`src/rtl/riscv_mem_arbiter.sv`:
```
// ============================================================================
//  Module      : riscv_mem_arbiter
//  Description : Shares one single-port synchronous word RAM between the
//                instruction-fetch and load/store ports of the core.
//  Revision    : 1.0 - initial release
// ============================================================================
`default_nettype none

module riscv_mem_arbiter #(
    parameter int AW           = 10,
    parameter int STARVE_LIMIT = 4
) (
    input  logic          clock,
    input  logic          rst,
    input  logic          if_req,
    input  logic [31:0]   if_addr,
    output logic          if_ready,
    output logic          if_valid,
    output logic [31:0]   if_rdata,
    output logic          if_err,
    input  logic          dm_req,
    input  logic          dm_we,
    input  logic [31:0]   dm_addr,
    input  logic [31:0]   dm_wdata,
    input  logic [3:0]    dm_wstrb,
    output logic          dm_ready,
    output logic          dm_valid,
    output logic [31:0]   dm_rdata,
    output logic          dm_err,
    output logic          mem_en,
    output logic [3:0]    mem_we,
    output logic [AW-1:0] mem_addr,
    output logic [31:0]   mem_wdata,
    input  logic [31:0]   mem_rdata
);

    localparam logic [1:0] c_OWN_NONE   = 2'd0;
    localparam logic [1:0] c_OWN_IF     = 2'd1;
    localparam logic [1:0] c_OWN_DM     = 2'd2;
    localparam logic [3:0] c_STARVE_MAX = 4'(STARVE_LIMIT);

    logic [3:0]    r_starve_cnt;
    logic [1:0]    r_resp_owner;
    logic          r_resp_err;
    logic          r_resp_store;
    logic [AW-1:0] r_mem_addr;
    logic [31:0]   r_mem_wdata;

    logic w_if_fault;
    logic w_dm_fault;
    logic w_starved;
    logic w_if_win;
    logic w_if_issue;
    logic w_dm_issue;

    // Anything at or above 4*2^AW has a nonzero bit above the word index.
    assign w_if_fault = (if_addr[1:0] != 2'b00) || (|if_addr[31:AW+2]);
    assign w_dm_fault = (dm_addr[1:0] != 2'b00) || (|dm_addr[31:AW+2]) ||
                        (dm_we && (dm_wstrb == 4'b0000));

    assign w_starved = (r_starve_cnt == c_STARVE_MAX);
    assign w_if_win  = if_req && (!dm_req || w_starved);

    always_comb begin
        if_ready   = !rst && w_if_win;
        dm_ready   = !rst && dm_req && !w_if_win;
        w_if_issue = if_ready && !w_if_fault;
        w_dm_issue = dm_ready && !w_dm_fault;
        mem_en     = w_if_issue || w_dm_issue;
        mem_we     = 4'b0000;
        mem_addr   = r_mem_addr;
        mem_wdata  = r_mem_wdata;
        if (w_dm_issue) begin
            mem_addr = dm_addr[AW+1:2];
            if (dm_we) begin
                mem_we    = dm_wstrb;
                mem_wdata = dm_wdata;
            end
        end else if (w_if_issue) begin
            mem_addr = if_addr[AW+1:2];
        end
    end

    always_ff @(posedge clock) begin
        if (rst) begin
            r_starve_cnt <= 4'd0;
            r_resp_owner <= c_OWN_NONE;
            r_resp_err   <= 1'b0;
            r_resp_store <= 1'b0;
            r_mem_addr   <= '0;
            r_mem_wdata  <= 32'd0;
        end else begin
            r_mem_addr  <= mem_addr;
            r_mem_wdata <= mem_wdata;
            if (!if_req || if_ready)
                r_starve_cnt <= 4'd0;
            else if (!w_starved)
                r_starve_cnt <= r_starve_cnt + 4'd1;
            if (if_ready) begin
                r_resp_owner <= c_OWN_IF;
                r_resp_err   <= w_if_fault;
                r_resp_store <= 1'b0;
            end else if (dm_ready) begin
                r_resp_owner <= c_OWN_DM;
                r_resp_err   <= w_dm_fault;
                r_resp_store <= dm_we;
            end else begin
                r_resp_owner <= c_OWN_NONE;
                r_resp_err   <= 1'b0;
                r_resp_store <= 1'b0;
            end
        end
    end

    // RAM data is only forwarded for a clean read; faults and store acks return 0.
    always_comb begin
        if_valid = (r_resp_owner == c_OWN_IF);
        dm_valid = (r_resp_owner == c_OWN_DM);
        if_err   = if_valid && r_resp_err;
        dm_err   = dm_valid && r_resp_err;
        if_rdata = (if_valid && !r_resp_err) ? mem_rdata : 32'd0;
        dm_rdata = (dm_valid && !r_resp_err && !r_resp_store) ? mem_rdata : 32'd0;
    end

endmodule

`default_nettype wire

```
`config.mk`:
```
export PLATFORM = asap7
export DESIGN_NAME = riscv_mem_arbiter
export DESIGN_NICKNAME = d
export VERILOG_FILES = /design/src/rtl/riscv_mem_arbiter.sv
export SDC_FILE = /design/constraint.sdc
export NUM_CORES = 1
export LEC_CHECK = 0
export BUFFER_PORTS_ARGS = -buffer_cell BUFx3_ASAP7_75t_R
export CORE_MARGIN = 1
export CORE_UTILIZATION = 35
export CORNER = TC
export CTS_CLUSTER_DIAMETER = 30
export DETAILED_ROUTE_END_ITERATION = 8
export MAX_ROUTING_LAYER = M5
export PLACE_DENSITY = 0.8
export SYNTH_ARGS = -nofsm -noshare
export SYNTH_HDL_FRONTEND = slang
export SYNTH_SLANG_ARGS = --single-unit
```
`constraint.sdc`:
```
# times in ps, capacitances in fF
create_clock -name clock -period 825 [get_ports clock]
set_clock_uncertainty 10 [all_clocks]
set_input_delay 206.25 -clock clock [delete_from_list [all_inputs] [get_ports clock]]
set_output_delay 206.25 -clock clock [all_outputs]
set_load 2 [all_outputs]
```
==> results.toml, run 1 <==
[pwr]
p_int_mw = 0.117
power.density_mw_per_mm2 = 2210
power_switching_mw = 0.0372
power.share.clock_pct = 32.7
vdd_drop_max_mv = 0.957
p_leak_nw = 86.6
power_frac_comb_pct = 20.8
finalPower_mw = 0.155
switching_share_pct = 24.1
p_seq_share_pct = 46.5

[clocking]
cts_hold_buffers = 0
clk_pin_slew_ps = 30
post_cts_resized = 0
clk_latency_ps = 59
clockBufferDepth = 2
ctsHtreeMaxLevel = 2
root_buffer = "BUFx4"
post-cts-setup-buffers = 0
cts_tree = "built"
cts_buffers = 5
cts.sinks = 50

[detailed_routing]
dr_total_vias = 4655
drt_iter0_markers = 64
wl_um = 1430
wl_per_cell_um = 1.97
drc = 0
ant_nets = 0
dr.pass1.iters = 4
vias_per_cell = 6.43

[floorplanning]
core_area_um2 = 130
die-height_um = 13.6
die-area_um2 = 184
num_rows = 42
ios = 254
die_width_um = 13.6
initial_utilization_pct = 35.9

[critical_path]
cpPeakStageDelay_ps = 72
r2r-start = "r_starve_cnt[1]"
critPathRequiredTime_ps = 609
crit_fanout = 64
critical_path_arrival_ps = 532
path_class = "input pin to primary output"
rr_worst_depth = 6
worstPathCellList = "BUFx3, OR4x1, OR3x1, OR4x1, OR3x1, BUFx6f, OA21x2, BUFx3"
worstSetupEndpointType = "primary output"
cp_slowest_cell = "OR4x1"
startpoint_type = "input pin"
reg2reg_to = "r_mem_wdata[14]"
r2r_slack_ps = 462

[sta]
worst_pin_slew_ps = 193
setup_viol = 0
setup_ws_ps = 76.7
fin_tns_setup_ps = 0
finalHoldViolations = 0
slew_headroom_pct = 39.8
maxSlewViolCount = 0
hold-worst-slack_ps = 65.9
max_freq_ghz = 1.34
period_share_pct = 90.7
rsz0062_at_grt = "false"
period_minus_slack_ps = 748

[outcome]
status = "finished clean"

[yosys]
ys_seq_elements = 50
synth.top_cell.area_share_pct = 31.2
synth_cell_types = 24
yosys_warnings = 1
yosys-top-cells-count = "71 x AND2x2, 54 x INVx1, 52 x OA21x2"
netlist_area_um2 = 46.8
yosys-top-cells-area = "DFFHQNx1 31%, AND2x2 13%, OA21x2 11%"
synthArstFlopShare_pct = 0
ys.flop_type = "DFFHQNx1"
syn_area_per_cell_um2 = 0.114
ys_seq_area_share_pct = 31.2
syn_inst = 411
synth.largest_area_cell = "DFFHQNx1"
yosysMostFrequentCell = "AND2x2"
synth_nets = 548

[min_path]
holdCritStartpoint = "r_starve_cnt[2]"
hold_path_class = "flop to flop"
holdPathStages = 2
min_to = "r_starve_cnt[2]"

[grt]
grt_overflow_total = 0
grt_pass1_wl_um = 2150
grt_pass1_vias = 4587
grt_use_total_pct = 11.7
grt_max_degree = 65

[layout]
drive_above_1_share_pct = 68.8
insertedDiodeCount = 0
nets = 776
syn_to_final_growth_pct = 49.6
instances_no_fill = 724

[placed_design]
place_ws_ps = 92.8
placedCellCount = 716
gp_congestion = 0.663
dp_hpwl_um = 1180
io_buffer_count = 253

[flow_run]
cap_violations = 0
[metrics by stage]
step / util [%] / instance area [um^2]
4_1_cts: 53.7 / 70.0
6_report: 53.7 / 70.0
2_1_floorplan: - / 46.8
3_3_place_gp: 52.8 / 68.8
5_1_grt: 53.7 / 70.0
3_5_place_dp: 52.8 / 68.8
[per-layer routing]
metal	vias to the layer above	GRT usage, %	wire length [um]
M1	1869	-	-
M2	2326	18.8	518
M3	362	17.6	621
M4	98	4.22	196
M5	0	3.42	88
M6	0	-	0
M7	-	-	0
[cells in the final DEF, fill, tap and decap left out, drive strengths merged]
master	instances
AO31	1
AO21	32
OA31	1
AO22	1
NOR2	7
OAI21	2
AND4	1
AND3	13
OR5	12
AND2	71
OR4	12
OR3	13
DFFHQN	50
BUF	263
XOR2	2
INV	55
OA21	52
OR2	6
AND5	1
NOR3	1
NAND2	1
OA211	43
[logic make-up (layout without fill, tap and decap cells)]
group,after synthesis,after routing,synth area share [%]
flip-flops,50,50,31.2
AO/OA/AOI/OAI,132,132,29.8
buffers and inverters,89,318,11.2
XOR/XNOR,2,2,0.685
AND/OR/NAND/NOR,138,138,27.2
[sequential cells by signal, indices dropped and copies added (netlist names)]
name and flops:
r_resp_owner 2, r_starve_cnt 4, r_mem_addr 10, r_resp_store 1, r_resp_err 1, r_mem_wdata 32
[cell type report]
type | count | area (um^2)
clock buffers | 7 | 1.06
clock inverters | 1 | 0.117
fillers | 696 | 60.4
inverters | 54 | 2.36
multi-input cells | 272 | 27.0
flip-flops and latches | 50 | 14.6
well taps | 84 | 2.45
repair buffers | 256 | 22.5
[power groups by stage]
stage / clock (mW) / sequential, mW / combinational [mW]
after floorplan: 0 / 0.0751 / 0.0108
after global placement: 0 / 0.0751 / 0.0319
after detailed placement: 0 / 0.0751 / 0.0322
after CTS: 0.0517 / 0.0719 / 0.0323
after global routing: 0.0536 / 0.0719 / 0.0334
final: 0.0505 / 0.0719 / 0.0321
[worst max-delay path by stage]
| stage | start | to | slack (ps) | cells past startpoint |
|---|---|---|---|---|
| after floorplan | dm_addr[13] | mem_wdata[10] | 171 | 7 |
| after global placement | dm_addr[13] | mem_wdata[4] | 97 | 8 |
| after detailed placement | dm_addr[13] | mem_wdata[10] | 93 | 8 |
| after CTS | dm_addr[13] | mem_wdata[10] | 92 | 8 |
| after global routing | dm_addr[13] | mem_wdata[10] | 71 | 8 |
| final | dm_addr[13] | mem_wdata[10] | 77 | 8 |
[critical path: cells and delay by family]
kind	cells	cell delay [ps]
AND/OR/NAND/NOR	4	190
buffers and inverters	3	68
AO/OA/AOI/OAI	1	44
Note: power is estimated with default switching activity, not from simulation.
==> inputs of run 2 (changes only) <==
Settings changed: CTS_BUF_LIST from default to BUFx4_ASAP7_75t_R BUFx8_ASAP7_75t_R.
==> results.toml, run 2 (synthesis gave the netlist of run 1 again) <==
[critical_path]
worstSetupEndpointType = "primary output"
critPathRequiredTime_ps = 609
startpoint_type = "input pin"
crit_fanout = 64
path_class = "input pin to primary output"
critical_path_arrival_ps = 536

[layout]
largest_reg_flops = 32
instances_no_fill = 724
final_cell_mix = "255 x BUFx3, 71 x AND2x2, 54 x INVx1"
multi_input_area_um2 = 27.0
drive_above_1_share_pct = 68.8
top_regs = "r_mem_wdata: 32 flops, r_mem_addr: 10 flops, r_starve_cnt: 4 flops"
insertedDiodeCount = 0
finish.utilization_pct = 53.4
regMostFlops = "r_mem_wdata"
register_area_um2 = 14.6
fin_area_um2 = 69.7
nets = 776
fillers = 701
mostFrequentLayoutCell = "BUFx3"
syn_to_final_growth_pct = 48.9

[sta]
slew_headroom_pct = 40.3
period_minus_slack_ps = 752
finalHoldViolations = 0
hold-worst-slack_ps = 65.8
max_freq_ghz = 1.33
period_share_pct = 91.1
setup_ws_ps = 73.2
setup_viol = 0
rsz0062_at_grt = "false"
worst_pin_slew_ps = 191
fin_tns_setup_ps = 0
maxSlewViolCount = 0

[grt]
grt_pass1_wl_um = 2160
grt_max_degree = 65
grt_overflow_total = 0
grt_use_total_pct = 11.8
grt_pass1_vias = 4588

[clocking]
root_buffer = "BUFx4"
cts_hold_buffers = 0
post-cts-setup-buffers = 0
cts.sinks = 50
clockBufferDepth = 2
clk_latency_ps = 60
cts_tree = "built"
clk_pin_slew_ps = 30
post_cts_resized = 0
ctsHtreeMaxLevel = 2
cts_buffers = 5

[placed_design]
placed_area_um2 = 68.8
io_buffer_count = 253
gp_congestion = 0.663
dp_hpwl_um = 1180
placedCellCount = 716
place_ws_ps = 92.8

[pwr]
power.density_mw_per_mm2 = 2080
vdd_drop_max_mv = 0.921
finalPower_mw = 0.145
p_leak_nw = 86.1

[floorplanning]
die-height_um = 13.6
ios = 254
die-area_um2 = 184
initial_utilization_pct = 35.9
core_area_um2 = 130
die_width_um = 13.6
num_rows = 42

[detailed_routing]
wl_um = 1430
ant_nets = 0
drc = 0
dr.pass1.iters = 4
drt_iter0_markers = 51
wl_m3_um = 620
dr_total_vias = 4648
wl_per_cell_um = 1.97
wl_m2_um = 513
vias_per_cell = 6.42
wl_m4_um = 201

[flow_run]
cap_violations = 0

[outcome]
status = "finished clean"

[min_path]
hold_path_class = "flop to flop"
[run 2: cell type report]
cell class | instances | share of cell area [%]
Timing Repair Buffer | 256 | 32.2
Multi-Input combinational cell | 272 | 38.7
Inverter | 54 | 3.39
Sequential cell | 50 | 20.9
Tap cell | 84 | 3.51
Clock inverter | 2 | 0.293
Clock buffer | 6 | 0.983
[run 2: layer usage]
layer / global-route usage [%] / up-vias / part of all wire, %
M1: - / 1869 / -
M7: - / - / 0
M5: 3.56 / 0 / 6.2
M4: 4.28 / 100 / 14
M3: 17.7 / 375 / 44
M6: - / 0 / 0
M2: 18.8 / 2304 / 36
[run 2: final timing paths]
check / start / end / slack, ps / cells after the start
max: dm_addr[13] / mem_wdata[10] / 73 / 8
min reg2reg: r_starve_cnt[2] / r_starve_cnt[2] / 66 / 2
max reg2reg: r_starve_cnt[1] / r_mem_wdata[14] / 459 / 6
min: r_starve_cnt[2] / r_starve_cnt[2] / 66 / 2
[run 2: worst max-delay path: stages]
cell,delay [ps]
BUFx3,14
OR4x1,44
OR3x1,31
OR4x1,72
OR3x1,43
BUFx6f,32
OA21x2,45
BUFx3,21
[run 2: report_power, final]
part	total, mW	switching, mW	leakage [nW]	internal [mW]
combinational	0.0321	0.0124	74.0	0.0196
clock	0.0411	0.0245	1.09	0.0166
sequential	0.0719	0.000407	11.0	0.0715
==> inputs of run 3 (changes only) <==
Settings changed: CORE_ASPECT_RATIO from default to 0.8, CORE_UTILIZATION 35 to 45, PLACE_DENSITY 0.8 to 0.95.
==> results.toml, run 3 (synthesis gave the netlist of run 1 again) <==
[outcome]
status = "finished clean"

[grt]
grt_max_degree = 65
grt_pass1_wl_um = 2150
grt_pass1_vias = 4671
grt_use_total_pct = 14.2
grt_overflow_total = 0

[detailed_routing]
drc = 0
dr_total_vias = 4673
ant_nets = 0
vias_per_cell = 6.62
wl_per_cell_um = 1.96
dr.pass1.iters = 4
wl_um = 1380
drt_iter0_markers = 111

[critical_path]
startpoint_type = "input pin"
worstSetupEndpointType = "primary output"
critical_path_arrival_ps = 527
critPathRequiredTime_ps = 609
crit_fanout = 64
path_class = "input pin to primary output"

[flow_run]
cap_violations = 0

[layout]
finish.utilization_pct = 68.4
drive_above_1_share_pct = 68.8
largest_reg_flops = 32
final_cell_mix = "255 x BUFx3, 71 x AND2x2, 54 x INVx1"
top_regs = "r_mem_wdata: 32 flops, r_mem_addr: 10 flops, r_starve_cnt: 4 flops"
syn_to_final_growth_pct = 47.8
regMostFlops = "r_mem_wdata"
mostFrequentLayoutCell = "BUFx3"
nets = 776
insertedDiodeCount = 0
fillers = 535

[floorplanning]
die-height_um = 11.1
die_width_um = 13.4
initial_utilization_pct = 46.3
ios = 254
core_area_um2 = 101
die-area_um2 = 149
num_rows = 33

[sta]
fin_tns_setup_ps = 0
hold-worst-slack_ps = 67.6
period_share_pct = 90.1
slew_headroom_pct = 40.7
worst_pin_slew_ps = 190
maxSlewViolCount = 0
max_freq_ghz = 1.35
setup_viol = 0
period_minus_slack_ps = 743
finalHoldViolations = 0
rsz0062_at_grt = "false"

[min_path]
hold_path_class = "flop to flop"

[clocking]
root_buffer = "BUFx4"
cts_hold_buffers = 0
clk_latency_ps = 59
post-cts-setup-buffers = 0
clk_pin_slew_ps = 31
cts_buffers = 5
post_cts_resized = 0
cts_tree = "built"
ctsHtreeMaxLevel = 2
clockBufferDepth = 2
cts.sinks = 50

[pwr]
p_leak_nw = 86.1
p_seq_share_pct = 49.6
power.density_mw_per_mm2 = 2090
power_switching_mw = 0.0397
vdd_drop_max_mv = 0.851
switching_share_pct = 27.5
power.share.clock_pct = 28.2
power_frac_comb_pct = 22.2
p_int_mw = 0.105

[placed_design]
io_buffer_count = 253
dp_hpwl_um = 1160
gp_congestion = 0.660
run 3: cell count changes in the layout (fill, tap and decap cells not counted), sizes merged:
cell | previous run | this run
BUF | 262 | 261
INV | 56 | 57
run 3: final cells by class:
cell class | instances | area, um^2 | share of cell area, %
flip-flops and latches | 50 | 14.6 | 21.1
inverters | 54 | 2.36 | 3.42
clock inverters | 3 | 0.350 | 0.506
multi-input cells | 272 | 27.0 | 39.0
clock buffers | 5 | 0.510 | 0.738
well taps | 66 | 1.92 | 2.78
repair buffers | 256 | 22.5 | 32.5
run 3: path summary, 6_finish.rpt:
path              startpoint         endpoint  slack, ps  cells after the start
max              dm_addr[13]     mem_wdata[4]         82                      8
min          r_starve_cnt[2]  r_starve_cnt[2]         68                      2
max reg2reg  r_starve_cnt[1]   r_mem_wdata[1]        469                      6
min reg2reg  r_starve_cnt[2]  r_starve_cnt[2]         68                      2
run 3: per-stage QoR:
step           worst slack, ps  cell area, um^2  cells  total power, mW
2_1_floorplan              171             46.8    411           0.0859
3_3_place_gp              98.7             68.3    698            0.107
3_5_place_dp              94.5             68.3    698            0.107
4_1_cts                   93.1             69.2    706            0.145
5_1_grt                   75.4             69.2    706            0.148
6_report                  81.9             69.2    706            0.145
run 3: critical path, cell delays in order:
cell and delay, ps:
BUFx3 14, OR4x1 44, OR3x1 32, OR4x1 72, OR3x1 43, BUFx6f 32
OA21x2 42, BUFx3 21
run 3: power groups by stage:
stage	registers, mW	logic, mW	clock network, mW
CTS	0.0719	0.0322	0.0409
global route	0.0719	0.0334	0.0429
floorplan	0.0751	0.0108	0
global placement	0.0751	0.0317	0
finish	0.0719	0.0321	0.0408
detailed placement	0.0751	0.0321	0
run 3: per-layer routing:
layer | track usage (%) | wire (um) | vias up
M7 | - | 0 | -
M6 | - | 0 | 0
M5 | 5.18 | 113 | 0
M4 | 4.82 | 167 | 111
M3 | 21.3 | 614 | 369
M2 | 22.2 | 485 | 2324
M1 | - | - | 1869
